**src/rtl/gpr_writeback.sv**
```systemverilog
// Writeback stage: merges load returns and ALU results onto the register file write port,
// tracks pending loads and flags operand hazards. Optional forwarding: `define WB_BYPASS_EN.
module gpr_writeback #(
    parameter int DATA_W     = 32,
    parameter int ADDR_W     = 4,
    parameter int FIFO_DEPTH = 2
) (
    input  logic                 clk,
    input  logic                 rst,
    input  logic                 alu_valid,
    output logic                 alu_ready,
    input  logic [ADDR_W-1:0]    alu_rd,
    input  logic [DATA_W-1:0]    alu_data,
    input  logic                 ld_issue,
    input  logic [ADDR_W-1:0]    ld_issue_rd,
    input  logic                 ld_valid,
    input  logic [ADDR_W-1:0]    ld_rd,
    input  logic [DATA_W-1:0]    ld_data,
    output logic                 write_en,
    output logic [ADDR_W-1:0]    write_addr,
    output logic [DATA_W-1:0]    write_data,
    output logic [2**ADDR_W-1:0] busy_mask,
    input  logic [ADDR_W-1:0]    rs_addr,
    input  logic [ADDR_W-1:0]    rt_addr,
    output logic                 rs_hazard,
    output logic                 rt_hazard
`ifdef WB_BYPASS_EN
    ,
    output logic                 rs_fwd_valid,
    output logic [DATA_W-1:0]    rs_fwd_data,
    output logic                 rt_fwd_valid,
    output logic [DATA_W-1:0]    rt_fwd_data
`endif
);

    localparam int NREG  = 2**ADDR_W;
    localparam int PTR_W = $clog2(FIFO_DEPTH);
    localparam int CNT_W = PTR_W + 1;

    logic [ADDR_W-1:0] fifo_dest [FIFO_DEPTH];
    logic [DATA_W-1:0] fifo_data [FIFO_DEPTH];
    logic [PTR_W-1:0]  rd_ptr;
    logic [PTR_W-1:0]  wr_ptr;
    logic [CNT_W-1:0]  count;

    logic              fifo_empty;
    logic              fifo_full;
    logic              alu_acc;
    logic              push;
    logic              pop;
    logic              sel_valid;
    logic [ADDR_W-1:0] sel_rd;
    logic [DATA_W-1:0] sel_data;
    logic [NREG-1:0]   busy_next;

    assign fifo_empty = (count == '0);
    assign fifo_full  = (count == CNT_W'(FIFO_DEPTH));
    assign alu_ready  = !fifo_full;
    assign alu_acc    = alu_valid && alu_ready;

    // Source priority: returning load, then oldest queued ALU result, then a fresh ALU result.
    always_comb begin
        // NOTE: every output of a combinational block gets a default first so no latch is inferred.
        sel_valid = 1'b0;
        sel_rd    = '0;
        sel_data  = '0;
        pop       = 1'b0;
        if (ld_valid) begin
            sel_valid = 1'b1;
            sel_rd    = ld_rd;
            sel_data  = ld_data;
        end else if (!fifo_empty) begin
            sel_valid = 1'b1;
            sel_rd    = fifo_dest[rd_ptr];
            sel_data  = fifo_data[rd_ptr];
            pop       = 1'b1;
        end else if (alu_acc) begin
            sel_valid = 1'b1;
            sel_rd    = alu_rd;
            sel_data  = alu_data;
        end
        push = alu_acc && (ld_valid || !fifo_empty);
    end

    always_ff @(posedge clk or posedge rst) begin
        if (rst) begin
            rd_ptr <= '0;
            wr_ptr <= '0;
            count  <= '0;
        end else begin
            // NOTE: sequential state uses non-blocking assignments so every register samples pre-edge values.
            if (push) wr_ptr <= wr_ptr + PTR_W'(1);
            if (pop)  rd_ptr <= rd_ptr + PTR_W'(1);
            if (push && !pop)      count <= count + CNT_W'(1);
            else if (pop && !push) count <= count - CNT_W'(1);
        end
    end

    // NOTE: FIFO storage has no reset; entries are only observed while count marks them valid.
    always_ff @(posedge clk) begin
        if (push) begin
            fifo_dest[wr_ptr] <= alu_rd;
            fifo_data[wr_ptr] <= alu_data;
        end
    end

    always_ff @(posedge clk or posedge rst) begin
        if (rst) begin
            write_en   <= 1'b0;
            write_addr <= '0;
            write_data <= '0;
        end else begin
            write_en   <= sel_valid && (sel_rd != '0);
            write_addr <= sel_rd;
            write_data <= sel_data;
        end
    end

    // Clear before set so an issue and return to the same register leaves the new load pending.
    always_comb begin
        busy_next = busy_mask;
        if (ld_valid)
            busy_next[ld_rd] = 1'b0;
        if (ld_issue && (ld_issue_rd != '0))
            busy_next[ld_issue_rd] = 1'b1;
    end

    always_ff @(posedge clk or posedge rst) begin
        if (rst) busy_mask <= '0;
        else     busy_mask <= busy_next;
    end

    logic [ADDR_W-1:0] op_addr [2];
    logic [1:0]        op_hazard;
`ifdef WB_BYPASS_EN
    logic [1:0]        fwd_valid;
    logic [DATA_W-1:0] fwd_data [2];
`endif

    assign op_addr[0] = rs_addr;
    assign op_addr[1] = rt_addr;

    // FIFO scanned oldest to youngest so a later match overrides an earlier one.
    always_comb begin
        for (int p = 0; p < 2; p++) begin
`ifdef WB_BYPASS_EN
            fwd_valid[p] = write_en && (write_addr == op_addr[p]);
            fwd_data[p]  = write_data;
            for (int i = 0; i < FIFO_DEPTH; i++) begin
                if (i < int'(count) && fifo_dest[rd_ptr + PTR_W'(i)] == op_addr[p]) begin
                    fwd_valid[p] = 1'b1;
                    fwd_data[p]  = fifo_data[rd_ptr + PTR_W'(i)];
                end
            end
            if (op_addr[p] == '0)
                fwd_valid[p] = 1'b0;
            op_hazard[p] = (op_addr[p] != '0) && busy_mask[op_addr[p]];
`else
            op_hazard[p] = busy_mask[op_addr[p]] || (write_en && (write_addr == op_addr[p]));
            for (int i = 0; i < FIFO_DEPTH; i++) begin
                if (i < int'(count) && fifo_dest[rd_ptr + PTR_W'(i)] == op_addr[p])
                    op_hazard[p] = 1'b1;
            end
            if (op_addr[p] == '0)
                op_hazard[p] = 1'b0;
`endif
        end
    end

    assign rs_hazard = op_hazard[0];
    assign rt_hazard = op_hazard[1];
`ifdef WB_BYPASS_EN
    assign rs_fwd_valid = fwd_valid[0];
    assign rs_fwd_data  = fwd_data[0];
    assign rt_fwd_valid = fwd_valid[1];
    assign rt_fwd_data  = fwd_data[1];
`endif

endmodule

```
**config.mk**
```make
export PLATFORM = asap7
export DESIGN_NAME = gpr_writeback
export DESIGN_NICKNAME = d
export VERILOG_FILES = /design/src/rtl/gpr_writeback.sv
export SDC_FILE = /design/constraint.sdc
export NUM_CORES = 1
export LEC_CHECK = 0
export BUFFER_PORTS_ARGS = -buffer_cell BUFx4_ASAP7_75t_R
export CORE_ASPECT_RATIO = 0.8
export CORE_UTILIZATION = 55
export CORNER = BC
export DETAILED_ROUTE_END_ITERATION = 7
export GPL_ROUTABILITY_DRIVEN = 0
export PLACE_DENSITY = 0.78
export SYNTH_ARGS = -nofsm -noshare
export SYNTH_HDL_FRONTEND = slang
export SYNTH_SLANG_ARGS = --single-unit
export TNS_END_PERCENT = 30
```
**constraint.sdc**
```tcl
# times in ps, capacitances in fF
create_clock -name clk -period 200 [get_ports clk]
set_input_delay 10 -clock clk [delete_from_list [all_inputs] [get_ports clk]]
set_output_delay 10 -clock clk [all_outputs]
set_load 0.5 [all_outputs]
```
==> results of run 1 <==
[power groups by stage]
stage | clock network (W) | registers, W | logic (W)
floorplan | 0 | 0.00196 | 0.00179
global placement | 0 | 0.00197 | 0.00223
detailed placement | 0 | 0.00198 | 0.00226
CTS | 0.00105 | 0.00195 | 0.00253
global route | 0.00108 | 0.00197 | 0.00276
finish | 0.00105 | 0.00195 | 0.00266
[through the flow]
step / setup TNS, ps / util, % / std cells
finish: -126 / 81.4 / 1246
global route: -184 / 81.4 / 1246
CTS: -126 / 77.8 / 1168
detailed placement: -30.5 / 66.2 / 938
global placement: -22.6 / 66.2 / 938
floorplan: 0 / - / 729
[cells in the mapped netlist (5+ instances only)]
cell type	number	area (um^2)
OR2x2	30	2.62
OA21x2	8	0.816
XOR2x2	11	1.76
DFFASRHQNx1	57	21.6
OA211x2	11	1.28
BUFx3	10	0.875
BUFx2	25	1.82
AND3x1	14	1.22
AND4x1	5	0.510
AND2x2	17	1.49
INVx1	79	3.46
OR3x1	16	1.40
AO32x1	5	0.583
AOI21x1	13	1.52
NOR2x1	78	6.82
AND5x1	5	0.583
NAND2x1	18	1.57
OAI21x1	30	3.50
XNOR2x2	12	1.92
AO21x1	98	8.57
DFFHQNx1	72	21.0
AO222x2	34	5.95
[worst reg2reg max path, stage delays in order, from the launching register on]
cell         delay, ps
DFFASRHQNx1         49
BUFx3               22
AO21x1              20
NAND2x1             17
NOR2x2              17
BUFx6f              24
NOR2x1              19
AO21x1              13
BUFx2               14
[state kept, by name, indices dropped and copies added (netlist names)]
name and count:
fifo_data 64, write_data 32, busy_mask 16, fifo_dest 8, write_addr 4, count 2
rd_ptr 1, wr_ptr 1, write_en 1
[worst max path at each step]
stage / endpoint / cells after the start
4_1_cts: rt_hazard / 8
3_5_place_dp: rt_hazard / 7
3_3_place_gp: rt_hazard / 7
6_report: rt_hazard / 8
5_1_grt: rt_hazard / 8
2_1_floorplan: rt_hazard / 7
[final cells by class]
type / count / area [um^2] / area share (%)
tie cells: 57 / 2.49 / 1.81
clock inverters: 9 / 0.860 / 0.624
inverters: 83 / 3.78 / 2.74
multi-input cells: 418 / 43.9 / 31.9
repair buffers: 441 / 37.4 / 27.1
flip-flops and latches: 129 / 42.6 / 30.9
well taps: 86 / 2.51 / 1.82
clock buffers: 23 / 4.26 / 3.09
[metal layers]
layer | global-route usage, % | vias up
M5 | 3.60 | 2
M4 | 3.27 | 128
M6 | 0 | 0
M2 | 27.4 | 4434
M1 | - | 3179
M7 | 0 | -
M3 | 25.5 | 679
[cell families after synthesis]
| group | Yosys count | share of synthesized area [%] |
|---|---|---|
| flip-flops | 129 | 45.3 |
| AND/OR/NAND/NOR | 189 | 18.0 |
| AO/OA/AOI/OAI | 202 | 24.0 |
| buffers and inverters | 125 | 7.95 |
| other | 1 | 0.0466 |
| XOR/XNOR | 27 | 4.67 |
[timing repair]
item                                   in CTS  in global routing
setup buffers                               2                  1
pin swaps                                   2                  0
endpoints found under the hold margin     145                 50
setup endpoints to repair                   2                 14
resized for setup                           5                 10
hold buffers                              196                 77
==> summary.txt, run 1 <==
Mean Syn Cell Area: 0.140 um^2
DRT Wirelength: 2.46 mm
Critical Path AT: 254 ps
Syn Inst Count: 673
DP Area: 112 um^2
Endpoint, Worst Hold: busy_mask[4]
CP delay by family, top: simple AND/OR/NAND/NOR gates
LEAKAGE: 78.6 nW
CTS tree: done
Final period util: 132%
Nets: 1236
Chip width: 16.6 um
Flop and latch count out of synthesis: 129
Reg-to-reg setup timing slack: -1 ps
Unrepaired setup endpoints after global routing: true
Setup WS pre-CTS: -16.6 ps
I/O pins: 145
Clock power frac: 18.5%
Max VDD drop: 0.0188 V
Post-synth ARST share: 44.2%
Worst Setup End Kind: primary output
I/O Buffers: 144
Power Total: 0.00566 W
Reg-to-Reg End: fifo_data[1][9]
Std cell rows: 43
HPWL after DPL: 1.48 mm
Maxcap violations: 0
Yosys warning count: 1
Failing checks: setup timing
GRT Residual Overflow: 0
CP max-delay cell: DFFASRHQNx1
Hold path cells: 5
Post-layout min period: 264 ps
Worst min-delay path class: primary input to flip-flop
Depth of the worst register-to-register path: 8
CP max stage delay: 43 ps
Sequential Power Share: 34.5%
Vias: 8422
Critical setup path kind: flip-flop to primary output
Drt wl/cell: 1.97 um
M3 WL: 1.27 mm
Setup Viol. Count Final: 4
Share of cells above drive strength 1: 52.7%
Reg clk slew, reported paths: 12 ps
Fillers: 710
Critical path cell sequence: BUFx3 -> AND2x2 -> AO21x2 -> XNOR2x2 -> AND5x1 -> OR4x1 -> OA21x2 -> BUFx4f
Fin. Hold Viols: 0
Die Area: 227 um^2
Global router's overall resource usage: 12.2%
CP Max Fanout: 5
Pin count of the biggest net entering global routing: 43
Commonest non-fill, non-tap cell in the layout: BUFx2
Die Y: 13.7 um
Min-delay src: ld_issue_rd[1]
Distinct cells, synth: 35
Starting Density: 55.5%
Setup WS post-layout: -63.7 ps
Post-Synthesis Cell Area: 94.0 um^2
Peak Freq: 3790 MHz
M2 wire length: 836 um
Int Power: 0.00381 W
Worst EP required: 190 ps
Final-report max-slew violation count: 0
R2R Path Start: count[1]
Slew @ Worst Pin: 111 ps
Comb pwr share: 47.0%
Vias in the first global route: 7565
Sw frac: 32.7%
Root Buffer: BUFx4
Post-Layout Inst Area: 138 um^2
Worst hold slack: 2.34 ps
Rel. slew slack: 65.5%
Sequential area share after synthesis: 45.3%
CTS buffer count: 17
H-tree Lvls: 4
Most frequent cells in the layout: BUFx2, BUFx4, AO21x1
Clock Sinks: 129
Critical path startpoint category: flip-flop
Outcome: complete, but fails checks
Clk buf depth: 2
Crit. Startpoint: rd_ptr
DR iter-0 viols: 190
Area growth syn-to-layout: 46.6%
M4 wire len: 264 um
Pwr/cell area: 41100 nW/um^2
Clk Latency, worst-skew pair: 62 ps
First-pass GRT wire length: 3.66 mm
ANT cells: 0
First-pass DRT Iterations: 4
Worst Path Buf+Inv: 2
Post-DRT Antenna Nets: 0
Net switching power: 0.00185 W
Drc violations: 0
Core area: 169 um^2
DR vias/cell: 6.76
Most used DFF post-synth: DFFHQNx1
Setup Skew: 2.94 ps
No activity file was read; power rests on OpenSTA's default activity.
==> inputs of run 2 (changes only) <==
Clock period 200 ps to 330 ps, I/O delays scaled along.
==> run 2 against run 1 <==
Effect of this change: the flow now finishes without violations; clock-buffer cell count increased by 2; register-to-register slack improved by 95 ps; cell count decreased by 6.0%; design area decreased by 3.7%; non-clock buffer count decreased by 75; clock skew increased by 0.55 ps; sequential share of layout area increased by 1.2 points; sequential power decreased by 38%; die area unchanged; flip-flop and latch count unchanged; critical path depth decreased by 1; total power decreased by 40%; critical path type unchanged; critical endpoint unchanged.
==> summary.txt, run 2 (synthesis gave the netlist of run 1 again) <==
Chip width: 16.6 um
Outcome: completed
Power Total: 0.00340 W
Final-report max-slew violation count: 0
First-pass DRT Iterations: 4
Max VDD drop: 0.00889 V
Core area: 169 um^2
GRT Residual Overflow: 0
Std cell rows: 43
Top reg by flops: fifo_data
M4 wire len: 243 um
Setup bufs post-CTS: 0
Root Buffer: BUFx4
HPWL after DPL: 1.45 mm
Post-layout min period: 293 ps
Reg-to-reg setup timing slack: 94 ps
Setup Skew: 3.49 ps
Final period util: 88.9%
Maxcap violations: 0
Setup Viol. Count Final: 0
Pwr/cell area: 25600 nW/um^2
Rel. slew slack: 36.7%
First-pass GRT wire length: 3.63 mm
I/O Buffers: 144
Reg-to-Reg End: fifo_data[1][14]
CTS buffer count: 17
Clock Sinks: 129
Critical Path AT: 277 ps
Die Y: 13.7 um
Vias: 7990
Pin count of the biggest net entering global routing: 58
Top Registers: fifo_data: 64 flops, write_data: 32 flops, busy_mask: 16 flops
Worst Path Buf+Inv: 2
Unrepaired setup endpoints after global routing: false
Peak Freq: 3410 MHz
M2 wire length: 785 um
Drt wl/cell: 1.95 um
Vias in the first global route: 7537
Clk Latency, worst-skew pair: 62 ps
I/O pins: 145
Reg clk slew, reported paths: 11 ps
R2R Path Start: count[0]
Critical path startpoint category: flip-flop
Worst EP required: 314 ps
Global router's overall resource usage: 12.1%
H-tree Lvls: 4
Share of cells above drive strength 1: 49.0%
Fin. Hold Viols: 0
Area growth syn-to-layout: 41.1%
Most frequent cells in the layout: BUFx2, BUFx4, AO21x1
Worst min-delay path class: primary input to async pin
Placed cells: 925
LEAKAGE: 75.2 nW
Die Area: 227 um^2
Nets: 1161
CP max-delay cell: DFFASRHQNx1
Clk buf depth: 2
Drc violations: 0
CP max stage delay: 64 ps
CTS tree: done
Worst Setup End Kind: primary output
Slew @ Worst Pin: 202 ps
Critical path cell sequence: INVx2 -> AO21x1 -> XNOR2x2 -> AND5x1 -> OR4x1 -> OA21x2 -> BUFx4
Layout Utilization: 78.3%
TNS Setup: 0 ps
M3 WL: 1.17 mm
Largest register FFs: 64
Starting Density: 55.5%
Commonest non-fill, non-tap cell in the layout: BUFx2
Fin cells: 1171
ANT cells: 0
Critical setup path kind: flip-flop to primary output
CP Max Fanout: 11
DR vias/cell: 6.82
Post-DRT Antenna Nets: 0
DRT Wirelength: 2.29 mm
Post-cts resize count: 0
DR iter-0 viols: 231
CP delay by family, top: flip-flops
Worst hold slack: 2.22 ps
Depth of the worst register-to-register path: 8
==> run 2: cell types whose count changed in the layout (fill, tap and decap cells not counted), moves of 2 or more <==
| cell | before | now |
|---|---|---|
| BUFx2 | 274 | 215 |
| BUFx3 | 15 | 6 |
| BUFx4f | 6 | 2 |
| AO21x1 | 95 | 98 |
| AO21x2 | 6 | 3 |
| BUFx24 | 0 | 3 |
| BUFx6f | 5 | 2 |
| INVx4 | 4 | 1 |
| INVx3 | 3 | 5 |
| INVx5 | 3 | 1 |
==> run 2: area by class of cell <==
type                       instances  area (um^2)
clock buffer                      25         5.45
multi-input combinational        418         43.9
sequential                       129         42.6
inverter                          83         3.75
clock inverter                     7        0.831
tap                               86         2.51
tie                               57         2.49
fill                             728         36.7
timing repair buffer             366         31.1
==> run 2: how the worst max path moves through the flow <==
stage | cells past startpoint | startpoint | end
after floorplan | 7 | rd_ptr | rt_hazard
after global placement | 5 | ld_valid | write_data[30]
after detailed placement | 5 | ld_valid | write_data[28]
after CTS | 7 | rd_ptr | rt_hazard
after global routing | 7 | rd_ptr | rt_hazard
final | 7 | rd_ptr | rt_hazard
==> run 2: power by group <==
group | internal [W] | switching [W]
Clock | 0.000479 | 0.000260
Combinational | 0.000852 | 0.000605
Sequential | 0.000994 | 0.000208
Total | 0.00233 | 0.00107
==> run 2: metal layers <==
metal / global-route usage, % / share of wire, % / up-vias
M5: 3.81 / 3.8 / 0
M4: 3.59 / 11 / 103
M1: - / - / 3029
M3: 24.9 / 51 / 592
M6: 0 / 0 / 0
M7: 0 / 0 / -
M2: 26.8 / 34 / 4266
==> run 2: repair_timing <==
action / 4_1_cts / 5_1_grt
endpoints found under the hold margin: 128 / 37
hold buffers: 192 / 22
endpoints found under the setup margin: 0 / 0
==> run 2: metrics by stage <==
stage	instance area, um^2	setup slack [ps]
after floorplan	96.4	130
after detailed placement	111	94.9
after global placement	111	99.1
after CTS	131	39.1
after global routing	133	31.3
final	133	36.6
==> inputs of run 3 (changes only) <==
Clock period 330 ps to 350 ps, I/O delays scaled along.
==> run 3 against run 2 <==
Effect of this change: clock-buffer cell count grew 4; critical path type unchanged; clock power shrank 5.1%; non-clock buffer count shrank 23; sequential power shrank 6%; largest power group unchanged.
==> summary.txt, run 3 (synthesis gave the netlist of run 1 again) <==
Maxcap violations: 0
Reg clk slew, reported paths: 11 ps
Vias in the first global route: 7583
I/O Buffers: 144
CP Max Fanout: 23
Pwr/cell area: 24200 nW/um^2
Sequential Power Share: 35.6%
Clock power frac: 22.1%
Setup Skew: 3.89 ps
CTS tree: done
Clock Sinks: 129
Setup WS pre-CTS: 91.6 ps
Critical setup path kind: flip-flop to primary output
Critical path startpoint category: flip-flop
Die Y: 13.7 um
Worst Setup EP: rt_hazard
Final period util: 91.9%
Depth of the worst register-to-register path: 8
DR iter-0 viols: 237
Net switching power: 0.000985 W
Share of cells above drive strength 1: 47.9%
Int Power: 0.00219 W
Top reg by flops: fifo_data
Reg-to-Reg End: fifo_data[1][8]
Area growth syn-to-layout: 39.2%
Std cell rows: 43
Outcome: completed
Peak Freq: 3110 MHz
Layout Utilization: 77.2%
Commonest non-fill, non-tap cell in the layout: BUFx2
Nets: 1138
DR vias/cell: 6.80
Comb pwr share: 42.3%
Rel. slew slack: 35.3%
GRT Residual Overflow: 0
Top Registers: fifo_data: 64 flops, write_data: 32 flops, busy_mask: 16 flops
TNS Setup: 0 ps
Global router's overall resource usage: 11.9%
Slew @ Worst Pin: 207 ps
Max VDD drop: 0.00831 V
Worst EP required: 333 ps
Vias: 7810
Post-DRT Antenna Nets: 0
I/O pins: 145
Setup WS post-layout: 28.4 ps
CTS buffer count: 17
R2R Path Start: count[0]
Unrepaired setup endpoints after global routing: false
Fin. Hold Viols: 0
Worst min-delay path class: primary input to flip-flop
Most frequent cells in the layout: BUFx2, BUFx4, AO21x1
Final-report max-slew violation count: 0
DRT Wirelength: 2.21 mm
Crit. Startpoint: rd_ptr
Core area: 169 um^2
Reg-to-reg setup timing slack: 104 ps
Placed cells: 924
Worst Setup End Kind: primary output
Critical path cell sequence: INVx2 -> AO21x1 -> XNOR2x2 -> AND5x1 -> OR4x1 -> OA21x2 -> BUFx4
Drc violations: 0
Largest register FFs: 64
Fin cells: 1148
HPWL after DPL: 1.44 mm
LEAKAGE: 74.2 nW
Drt wl/cell: 1.93 um
Clk buf depth: 2
Sw frac: 31.1%
Critical Path AT: 304 ps
Root Buffer: BUFx4
Setup Viol. Count Final: 0
First-pass GRT wire length: 3.57 mm
ANT cells: 0
Chip width: 16.6 um
Power Total: 0.00317 W
CP max stage delay: 62 ps
Post-layout min period: 322 ps
Pin count of the biggest net entering global routing: 58
H-tree Lvls: 4
Post-cts resize count: 0
Clk Latency, worst-skew pair: 63 ps
Starting Density: 55.5%
CP max-delay cell: DFFASRHQNx1
Die Area: 227 um^2
First-pass DRT Iterations: 4
-- run 3: cell count changes in the layout (fill, tap and decap cells not counted) --
cell,delta
INVx6,-1
BUFx12,+2
BUFx2,-23
BUFx24,-1
INVx3,-2
BUFx4,+1
BUFx3,-1
BUFx4f,+3
CKINVDCx5p33,-1
-- run 3: worst min-delay path by stage --
stage,startpoint,endpoint,depth (start not counted)
6_report,alu_data[19],fifo_data[0][19],4
5_1_grt,alu_data[1],fifo_data[1][1],4
4_1_cts,alu_data[1],fifo_data[1][1],4
3_5_place_dp,alu_data[13],fifo_data[0][13],2
3_3_place_gp,alu_data[14],fifo_data[1][14],2
2_1_floorplan,alu_data[5],fifo_data[0][5],1
-- run 3: per-layer routing --
metal / global-route usage, % / routed length, um / vias to the layer above
M4: 3.37 / 238 / 114
M3: 24.1 / 1100 / 577
M7: 0 / 0 / -
M6: 0 / 0 / 0
M1: - / - / 2983
M5: 4.20 / 95 / 0
M2: 26.8 / 780 / 4136
-- run 3: power by group through the flow --
stage / registers [W] / logic, W / clock network, W
3_5_place_dp: 0.00114 / 0.00125 / 0
5_1_grt: 0.00114 / 0.00140 / 0.000721
2_1_floorplan: 0.00112 / 0.00102 / 0
3_3_place_gp: 0.00113 / 0.00123 / 0
4_1_cts: 0.00113 / 0.00133 / 0.000703
6_report: 0.00113 / 0.00134 / 0.000701
-- run 3: area by class of cell --
cell class	count	area, um^2
multi-input cells	418	43.9
flip-flops and latches	129	42.6
fillers	740	38.5
repair buffers	343	29.4
clock buffers	29	5.86
inverters	83	3.75
well taps	86	2.51
tie cells	57	2.49
clock inverters	3	0.248
-- run 3: metrics by stage --
step,cell area [um^2],hold WS [ps]
after floorplan,96.4,21.1
after detailed placement,111,40.0
after global placement,111,39.7
after global routing,131,0.135
final,131,0.604
after CTS,130,0.0821
-- run 3: critical path: cells and delay by family (launching register included) --
| family | cells | cell delay (ps) |
|---|---|---|
| flops | 1 | 62 |
| buf+inv | 2 | 61 |
| compound gates | 2 | 50 |
| simple gates | 2 | 44 |
| xor+xnor | 1 | 23 |
-- run 3: repair_timing --
action,in CTS,in global routing
setup buffers,0,0
setup endpoints to repair,0,0
hold endpoints to repair,127,15
hold buffers,180,12
